$ cat src/rtl/problem_c.sv
// problem_c: fuel/battery gauge glyph decoder with a blinking low-level warning.
//   Ports: iClk_in (clock), iRstN_in (async active-low reset), iFLvl_in[3:0] (level),
//   iBMode_in (1 = battery, 0 = fuel), oFGauge_out[6:0] (registered segments A..G, active-high).
module problem_c #(
  parameter int BLINK_DIV = 16
) (
  input  logic       iClk_in,
  input  logic       iRstN_in,
  input  logic [3:0] iFLvl_in,
  input  logic       iBMode_in,
  output logic [6:0] oFGauge_out
);
  localparam int CW = $clog2(BLINK_DIV);
  logic [CW-1:0] r_cnt;
  logic          r_phase;
  logic          w_wrap;
  logic          w_warn;
  logic [6:0]    w_glyph;
  assign w_wrap = r_cnt == CW'(BLINK_DIV - 1);
  always_comb begin
    w_warn  = iBMode_in ? (iFLvl_in < 4'd4) : (iFLvl_in == 4'd0);
    w_glyph = iBMode_in ?
              (iFLvl_in < 4'd4  ? 7'b0001110 :
               iFLvl_in < 4'd12 ? 7'b0011111 : 7'b0110111) :
              (iFLvl_in == 4'd0 ? 7'b1001111 :
               iFLvl_in < 4'd5  ? 7'b0001000 :
               iFLvl_in < 4'd9  ? 7'b0001001 :
               iFLvl_in < 4'd13 ? 7'b1001001 : 7'b1000111);
  end
  // The output uses the phase held before this edge's toggle, so a warning
  // stays lit for a full BLINK_DIV cycles after reset release.
  always_ff @(posedge iClk_in or negedge iRstN_in) begin
    if (!iRstN_in) begin
      r_cnt       <= '0;
      r_phase     <= 1'b0;
      oFGauge_out <= '0;
    end else begin
      r_cnt       <= w_wrap ? '0 : r_cnt + 1'b1;
      r_phase     <= r_phase ^ w_wrap;
      oFGauge_out <= (w_warn && r_phase) ? 7'b0000000 : w_glyph;
    end
  end
endmodule

$ cat config.mk
export PLATFORM = ihp-sg13g2
export DESIGN_NAME = problem_c
export DESIGN_NICKNAME = d
export VERILOG_FILES = /design/src/rtl/problem_c.sv
export SDC_FILE = /design/constraint.sdc
export NUM_CORES = 1
export LEC_CHECK = 0
export ABC_AREA = 1
export BUFFER_PORTS_ARGS = -buffer_cell sg13g2_buf_4
export CORE_AREA = 25 25 88 91
export DETAILED_ROUTE_END_ITERATION = 12
export DIE_AREA = 0 0 113 116
export GPL_TIMING_DRIVEN = 1
export HOLD_SLACK_MARGIN = 0.05
export SYNTH_ARGS = -nofsm -noshare
export SYNTH_HDL_FRONTEND = slang
export SYNTH_SLANG_ARGS = --single-unit
$ cat constraint.sdc
create_clock -name iClk_in -period 0.8 [get_ports iClk_in]
set_input_delay 0.08 -clock iClk_in [delete_from_list [all_inputs] [get_ports iClk_in]]
set_output_delay 0.08 -clock iClk_in [all_outputs]
set_load 0.01 [all_outputs]
Word level (Yosys, flattened, before mapping)
Index checks and enable logic that the tools add are counted.
{"block": "totals", "inputBits": 7, "out_inout_bits": 7, "regBits": 12}
{"block": "op_classes", "n_mux": 10, "n_eq_ne": 1, "order_cmp": 5, "addsub": 1, "n_bitwise": 1, "reduce_logical": 2}
{"operator": "7-bit two-way mux", "count": 5}
{"operator": "4-bit < comparator, second input constant", "count": 3}
{"operator": "6-bit two-way mux", "count": 2}
{"operator": "4-bit by 3-bit < comparator with 1-bit output, second input constant", "count": 2}
{"operator": "4-bit two-way mux", "count": 2}
{"operator": "4-bit by 1-bit adder with 4-bit output, second input constant", "count": 1}
{"operator": "4-bit equality test, second input constant", "count": 1}
{"operator": "4-bit logical NOT", "count": 1}
{"operator": "1-bit logical AND", "count": 1}
{"operator": "1-bit two-way mux", "count": 1}
{"operator": "1-bit XOR", "count": 1}

Depth between registers and ports, before layout
Gate-level depths: netlist (run 1).
{"block": "logic_depth", "word_depth": 7, "depth_mapped": 6}

Least setup slack after synthesis (run 1)
Ideal clock, no wire load.
{"block": "synth_path", "kind": "register -> register", "start": "register r_cnt[0]", "end": "register r_phase", "slack_ns": 0.214, "n_path_buf": 0, "required_time_ns": 0.677, "t_arrival_ns": 0.463, "stages_incl_launch_ff": 5, "cell_sequence": "dfrbpq_1 > nand2_2 > nor2b_2 > nand2_1 > xnor2_1"}
{"block": "synth_via", "elab_chain_len": 2}
{"item": "from (decl)", "line_no": "14", "rtl": "logic [CW-1:0] r_cnt;"}
{"item": "from (signal assigned)", "line_no": "38", "rtl": "r_cnt <= w_wrap ? '0 : r_cnt + 1'b1;"}
{"item": "4-bit equality test", "line_no": "19", "rtl": "assign w_wrap = r_cnt == CW'(BLINK_DIV - 1);"}
{"item": "1-bit XOR", "line_no": "39", "rtl": "r_phase <= r_phase ^ w_wrap;"}
{"item": "to (signal assigned)", "line_no": "39"}
{"item": "to (decl)", "line_no": "15", "rtl": "logic r_phase;"}
Every way passes these cells.

Worst setup path after layout (run 1)
{"block": "layout_path", "start": "register r_phase", "end": "register oFGauge_out[6]"}
{"block": "layout_via", "elab_chain_len": 2}
{"item": "1-bit logical AND", "line_no": "40", "rtl": "oFGauge_out <= (w_warn && r_phase) ? 7'b0000000 : w_glyph;"}
{"item": "7-bit two-way mux", "line_no": "40"}
{"item": "to (signal assigned)", "line_no": "40"}
{"item": "to (decl)", "line_no": "11", "rtl": "output logic [6:0] oFGauge_out"}
Every way passes these cells.

==> results of run 1 <==
power breakdown:
part / switching [W] / total [W] / internal [W]
combinational: 0.0000431 / 0.0000931 / 0.0000500
sequential: 0.00000447 / 0.000747 / 0.000742
clock: 0.0000976 / 0.000176 / 0.0000783
through the flow:
| stage | util (%) | hold WS [ns] | cell area, µm² | total power (W) |
|---|---|---|---|---|
| after global placement | 26.7 | 0.267 | 1070 | 0.000851 |
| after detailed placement | 26.7 | 0.271 | 1070 | 0.000852 |
| after global routing | 27.5 | 0.105 | 1100 | 0.00105 |
| after CTS | 27.5 | 0.113 | 1100 | 0.00102 |
| after floorplan | - | 0.177 | 880 | 0.000790 |
| final | 27.5 | 0.119 | 1100 | 0.00102 |
worst max path at each step:
stage                           endpoint  slack, ns
after floorplan                  r_phase       0.21
after global placement           r_phase       0.17
after detailed placement         r_phase       0.17
after CTS                 oFGauge_out[6]       0.14
after global routing      oFGauge_out[6]       0.06
final                     oFGauge_out[6]       0.14
per-layer routing:
layer / part of all wire [%] / routed length [µm] / up-vias
Metal5: 0 / 0 / -
Metal4: 0.97 / 13 / 0
Metal3: 57 / 758 / 6
Metal2: 42 / 563 / 155
Metal1: - / - / 193
worst max-delay path: cells and delay by family, from the launching register on:
| kind | cells | cell delay, ns |
|---|---|---|
| flops | 1 | 0.21 |
| simple gates | 4 | 0.29 |
| buf+inv | 1 | 0.04 |
sequential cells by signal, indices dropped and copies added (netlist names):
name	flops
r_cnt	4
oFGauge_out	6
r_phase	1
Yosys cell counts:
cell	number
xor2_1	2
nor2_2	3
nand2_1	10
inv_2	1
buf_1	1
nor3_1	1
and2_1	1
nor2b_1	2
nor2_1	6
nand2_2	1
a21oi_1	1
inv_1	6
dfrbpq_1	11
xnor2_1	2
nor2b_2	1
nand3_1	2
cell families (layout without fill, tap and decap cells):
| kind of cell | Yosys count | after routing |
|---|---|---|
| AOI/OAI and AO/OA | 1 | 1 |
| xor gates and xnor gates | 4 | 4 |
| buffers and inverters | 8 | 25 |
| DFF | 11 | 11 |
| and+or+nand+nor | 27 | 27 |
placed cells by master (no fill, tap or decap):
master,instances
buf_4,13
dfrbpq_1,11
nand2_1,10
inv_1,7
nor2_1,6
nor2_2,3
buf_2,3
nor2b_1,2
xnor2_1,2
nand3_1,2
xor2_1,2
inv_2,1
nor3_1,1
nand2_2,1
nor2b_2,1
a21oi_1,1
and2_1,1
buf_1,1
cell type report:
class / count / area [µm²]
Clock buffer: 3 / 27.2
Clock inverter: 1 / 5.44
Fill cell: 281 / 2910
Inverter: 7 / 39.9
Multi-Input combinational cell: 32 / 294
Sequential cell: 11 / 539
Timing Repair Buffer: 14 / 196
==> results.toml, run 1 <==
[synthesis]
synth_compound_area_share_pct = 1.03
synthesis.area_um2 = 880
yosys-top-cells-area = "dfrbpq_1 61%, nand2_1 8.2%, nor2_1 4.9%"
ys_seq_elements = 11
syn-num-nets = 58
syn_inst = 51
synth_top_area_share_pct = 61.2
synth_comb_area_leader = "simple AND/OR/NAND/NOR gates"
synth_top_area_cell = "dfrbpq_1"
ys_warn_count = 1
synth.distinct_cells = 16
syn_avg_cell_area_um2 = 17.3
synth.area.mux_share_pct = 0
synthSimpleGateAreaFrac_pct = 25.8
synth_xor_area_share_pct = 6.60
synth-seq-area-share_pct = 61.2

[setup_path]
worstSetupPathType = "flop to flop"
critical-path-max-stage-delay_ns = 0.21
critPathSlowestCell = "dfrbpq_1"
end_kind = "flop"
startpoint_type = "flop"
reg2reg_depth = 5
r2r_slack_ns = 0.14
crit_start = "r_phase"
worst-path-max-fanout = 3
worstReg2RegEnd = "oFGauge_out[6]"
reg2reg_from = "r_phase"
crit_arrival_ns = 0.70
cp.required_ns = 0.84
path_common_cell = "nand2_1"
path_cells = "inv_1 -> nor3_1 -> nand2_1 -> nand2_1 -> nor2_2"

[sta]
setup_violations = 0
fin_tns_setup_ns = 0
grt_setup_unrepaired = "false"
period_share_pct = 82.4
finalHoldViolations = 0
skew_ns = 0.00307
fin_ws_ns = 0.141
drv_fanout = 0
max_freq_mhz = 1520
maxSlewHeadroom_pct = 93.6
worstMarginPinSlew_ns = 0.160
slew_violations = 0
min_period_ns = 0.659

[routing]
wl_mm = 1.33
drc = 0
ant_nets = 0
dr_total_vias = 354
drtPass1Iterations = 4
drt_iter0_markers = 10
routed_via_density = 5.21
avgRoutedWirePerCell_um = 19.6

[grt]
use_metal3_pct = 3.05
grt_pass1_vias = 387
grt_util_metal4_pct = 0
grt_usage_pct = 1.50
overflow = 0
grt.busiest_layer = "Metal3"
grt_start_max_net_pins = 8
grt_pass1_wl_mm = 2.12
antenna_found_initial = 0
grt_use_metal2_pct = 2.88

[floorplanning]
dieArea_um2 = 13100
pin_count = 14
rows = 17
start_util_pct = 21.9
die_h_um = 116
core-area_um2 = 4010
tap_cells = 0
die_w_um = 113

[clock_tree]
cts_resized = 0
clkSlewWorstSetupHoldPaths_ns = 0.06
htreeDepth = 1
cts.sinks = 11
cts_hold_buf = 0
cts_setup_buffers = 0
cts_buffers = 3
clockRootBuffer = "buf_2"
clockBufferDepth = 2
cts_tree = "done"
clock_latency_ns = 0.15

[place]
gpl.final_weighted_congestion = 0.481
portBuffers = 13
place_inst = 64
hpwl_mm = 1.15
dp_worst_setup_slack_ns = 0.167

[pwr]
irDropWorstVdd_mv = 3.09
leakage_nw = 186
power_density_nw_per_um2 = 923

[finish]
stdcell_count = 68
antennaDiodeCount = 0
area_growth_pct = 25.2
fin_nets = 76
drive_gt1_share_pct = 32.4

[flow_run]
drv_cap = 0

[worst_hold_path]
min_path_type = "input port to async pin"

[run_status]
outcome = "completed"
Note: power is estimated with default switching activity, not from simulation.
==> run 2, diff against run 1 <==
--- a/config.mk
+++ b/config.mk
@@ -5,7 +5,7 @@
 export SDC_FILE = /design/constraint.sdc
 export NUM_CORES = 1
 export LEC_CHECK = 0
-export ABC_AREA = 1
+export ABC_AREA = 0
 export BUFFER_PORTS_ARGS = -buffer_cell sg13g2_buf_4
 export CORE_AREA = 25 25 88 91
 export DETAILED_ROUTE_END_ITERATION = 12
==> run 2 against run 1 <==
Utilization down 1.1 points; largest cell class unchanged; sequential power about the same; synthesized cell count is 22% lower; count of clock-buffer cells in the layout unchanged; sequential cell count is the same; worst hold slack got worse by 0.042 ns; non-clock buffer count did not move; area after synthesis fell by 3.5%; first-iteration DRC count down 40%; highest routed layer unchanged; total power shrank 0.17%.
==> results.toml, run 2 <==
[place]
hpwl_mm = 1.17
gpl.final_weighted_congestion = 0.503
portBuffers = 13

[clock_tree]
cts.sinks = 11
htreeDepth = 1
cts_setup_buffers = 0
cts_resized = 0
clockRootBuffer = "buf_2"
clkSlewWorstSetupHoldPaths_ns = 0.06
clockBufferDepth = 2
clock_latency_ns = 0.16
cts_tree = "done"
cts_buffers = 3
cts_hold_buf = 0

[sta]
period_share_pct = 79.7
slew_violations = 0
skew_ns = 0.00127
worstMarginPinSlew_ns = 0.119
maxSlewHeadroom_pct = 95.2
finalHoldViolations = 0
grt_setup_unrepaired = "false"
drv_fanout = 0
setup_violations = 0
max_freq_mhz = 1570
fin_tns_setup_ns = 0
min_period_ns = 0.638
timing.hold.ws_ns = 0.0768

[routing]
ant_nets = 0
drt_iter0_markers = 6
dr_total_vias = 326
drtPass1Iterations = 2
avgRoutedWirePerCell_um = 25.0
wl_mm = 1.40
drc = 0
routed_via_density = 5.82

[setup_path]
critPathSlowestCell = "dfrbpq_1"
path_cells = "or4_1 -> a21oi_1"
critical-path-max-stage-delay_ns = 0.24
cp.required_ns = 0.84
worstSetupPathType = "flop to flop"
worst-path-max-fanout = 6
reg2reg_from = "r_phase"
startpoint_type = "flop"
end_kind = "flop"
worst-path-buf-inv = 0
cp_top_family = "flip-flops"
crit_start = "r_phase"
crit_arrival_ns = 0.67

[finish]
final_common_cell = "buf_4"
post-route-util_pct = 26.4
largest_registers = "oFGauge_out: 6 flops, r_cnt: 4 flops, r_phase: 1 flops"
fin_nets = 64
drive_gt1_share_pct = 30.4
largest_reg_flops = 6
final_cell_mix = "13 x buf_4, 11 x dfrbpq_1, 4 x buf_2"
antennaDiodeCount = 0
area_growth_pct = 24.6
top_register = "oFGauge_out"

[grt]
grt_start_max_net_pins = 9
overflow = 0
grt_pass1_vias = 363
grt_usage_pct = 1.56
antenna_found_initial = 0
grt_util_metal4_pct = 0
grt_use_metal2_pct = 3.97
grt.busiest_layer = "Metal2"
use_metal3_pct = 2.41
grt_pass1_wl_mm = 2.14

[floorplanning]
dieArea_um2 = 13100
tap_cells = 0
die_w_um = 113
pin_count = 14
start_util_pct = 21.2
core-area_um2 = 4010
die_h_um = 116
rows = 17

[synthesis]
syn-num-nets = 47
ys_warn_count = 1
yosysMostFrequentCell = "dfrbpq_1"
synthesis.area_um2 = 849
syn_avg_cell_area_um2 = 21.2
ys_seq_elements = 11
synth_top_area_share_pct = 63.5
syn_inst = 40
yosys-top-cells-area = "dfrbpq_1 63%, xnor2_1 5.1%, or4_1 3.4%"
synth_top_area_cell = "dfrbpq_1"
synth-main-ff-cell = "dfrbpq_1"
synth_common_cells = "11 x dfrbpq_1, 3 x and2_1, 3 x o21ai_1, 3 x xnor2_1"
synth.distinct_cells = 20
synth-seq-area-share_pct = 63.5

[pwr]
irDropWorstVdd_mv = 2.02
power_density_nw_per_um2 = 959
leakage_nw = 189

[worst_hold_path]
min_path_type = "input port to flop"
min_from = "iBMode_in"

[flow_run]
drv_cap = 0

[run_status]
outcome = "completed"
[run 2: cell count changes in the layout (fill, tap and decap cells not counted), moves of 2 or more]
cell / previous run / this run
nor2_2: 3 / 0
inv_1: 7 / 2
or2_1: 0 / 2
nor2_1: 6 / 2
nand2_1: 10 / 1
and2_1: 1 / 3
nor2b_1: 2 / 0
or4_1: 0 / 2
o21ai_1: 0 / 3
[run 2: metal layers]
| layer | part of all wire (%) | wire length [µm] | vias to the layer above |
|---|---|---|---|
| Metal2 | 56 | 787 | 144 |
| Metal1 | - | - | 180 |
| Metal5 | 0 | 0 | - |
| Metal3 | 44 | 611 | 2 |
| Metal4 | 0.14 | 2 | 0 |
[run 2: report_power, final]
part | switching [W] | internal [W]
registers | 0.00000448 | 0.000741
clock network | 0.000104 | 0.0000784
logic | 0.0000381 | 0.0000484
[run 2: layout make-up]
cell class	instances	area, µm²
fill	278	2950
timing repair buffer	14	198
inverter	1	5.44
multi-input combinational	26	283
clock inverter	1	5.44
clock buffer	3	27.2
sequential	11	539
[run 2: through the flow]
stage	instance area [µm²]	worst slack [ns]	total power, W	cells
after floorplan	849	0.217	0.000785	40
after global placement	1030	0.153	0.000843	52
after detailed placement	1030	0.115	0.000846	52
after CTS	1060	0.149	0.00103	56
after global routing	1060	0.115	0.00106	56
final	1060	0.162	0.00101	56
[run 2: worst paths after layout]
path	depth (start not counted)	slack (ns)	endpoint
max in group asynchronous	2	0.52	r_cnt[0]
min in group asynchronous	1	0.10	oFGauge_out[6]
worst max-delay path	2	0.16	oFGauge_out[6]
worst max register to register	2	0.16	oFGauge_out[6]
worst min-delay path	2	0.08	oFGauge_out[6]
worst min register to register	1	0.29	r_cnt[3]
[run 2: cells by family after synthesis]
| group | count (synthesis) | share of synthesized area, % |
|---|---|---|
| AOI/OAI and AO/OA | 8 | 9.83 |
| buffers and inverters | 3 | 3.21 |
| DFF | 11 | 63.5 |
| xor gates and xnor gates | 4 | 6.84 |
| and+or+nand+nor | 14 | 16.7 |
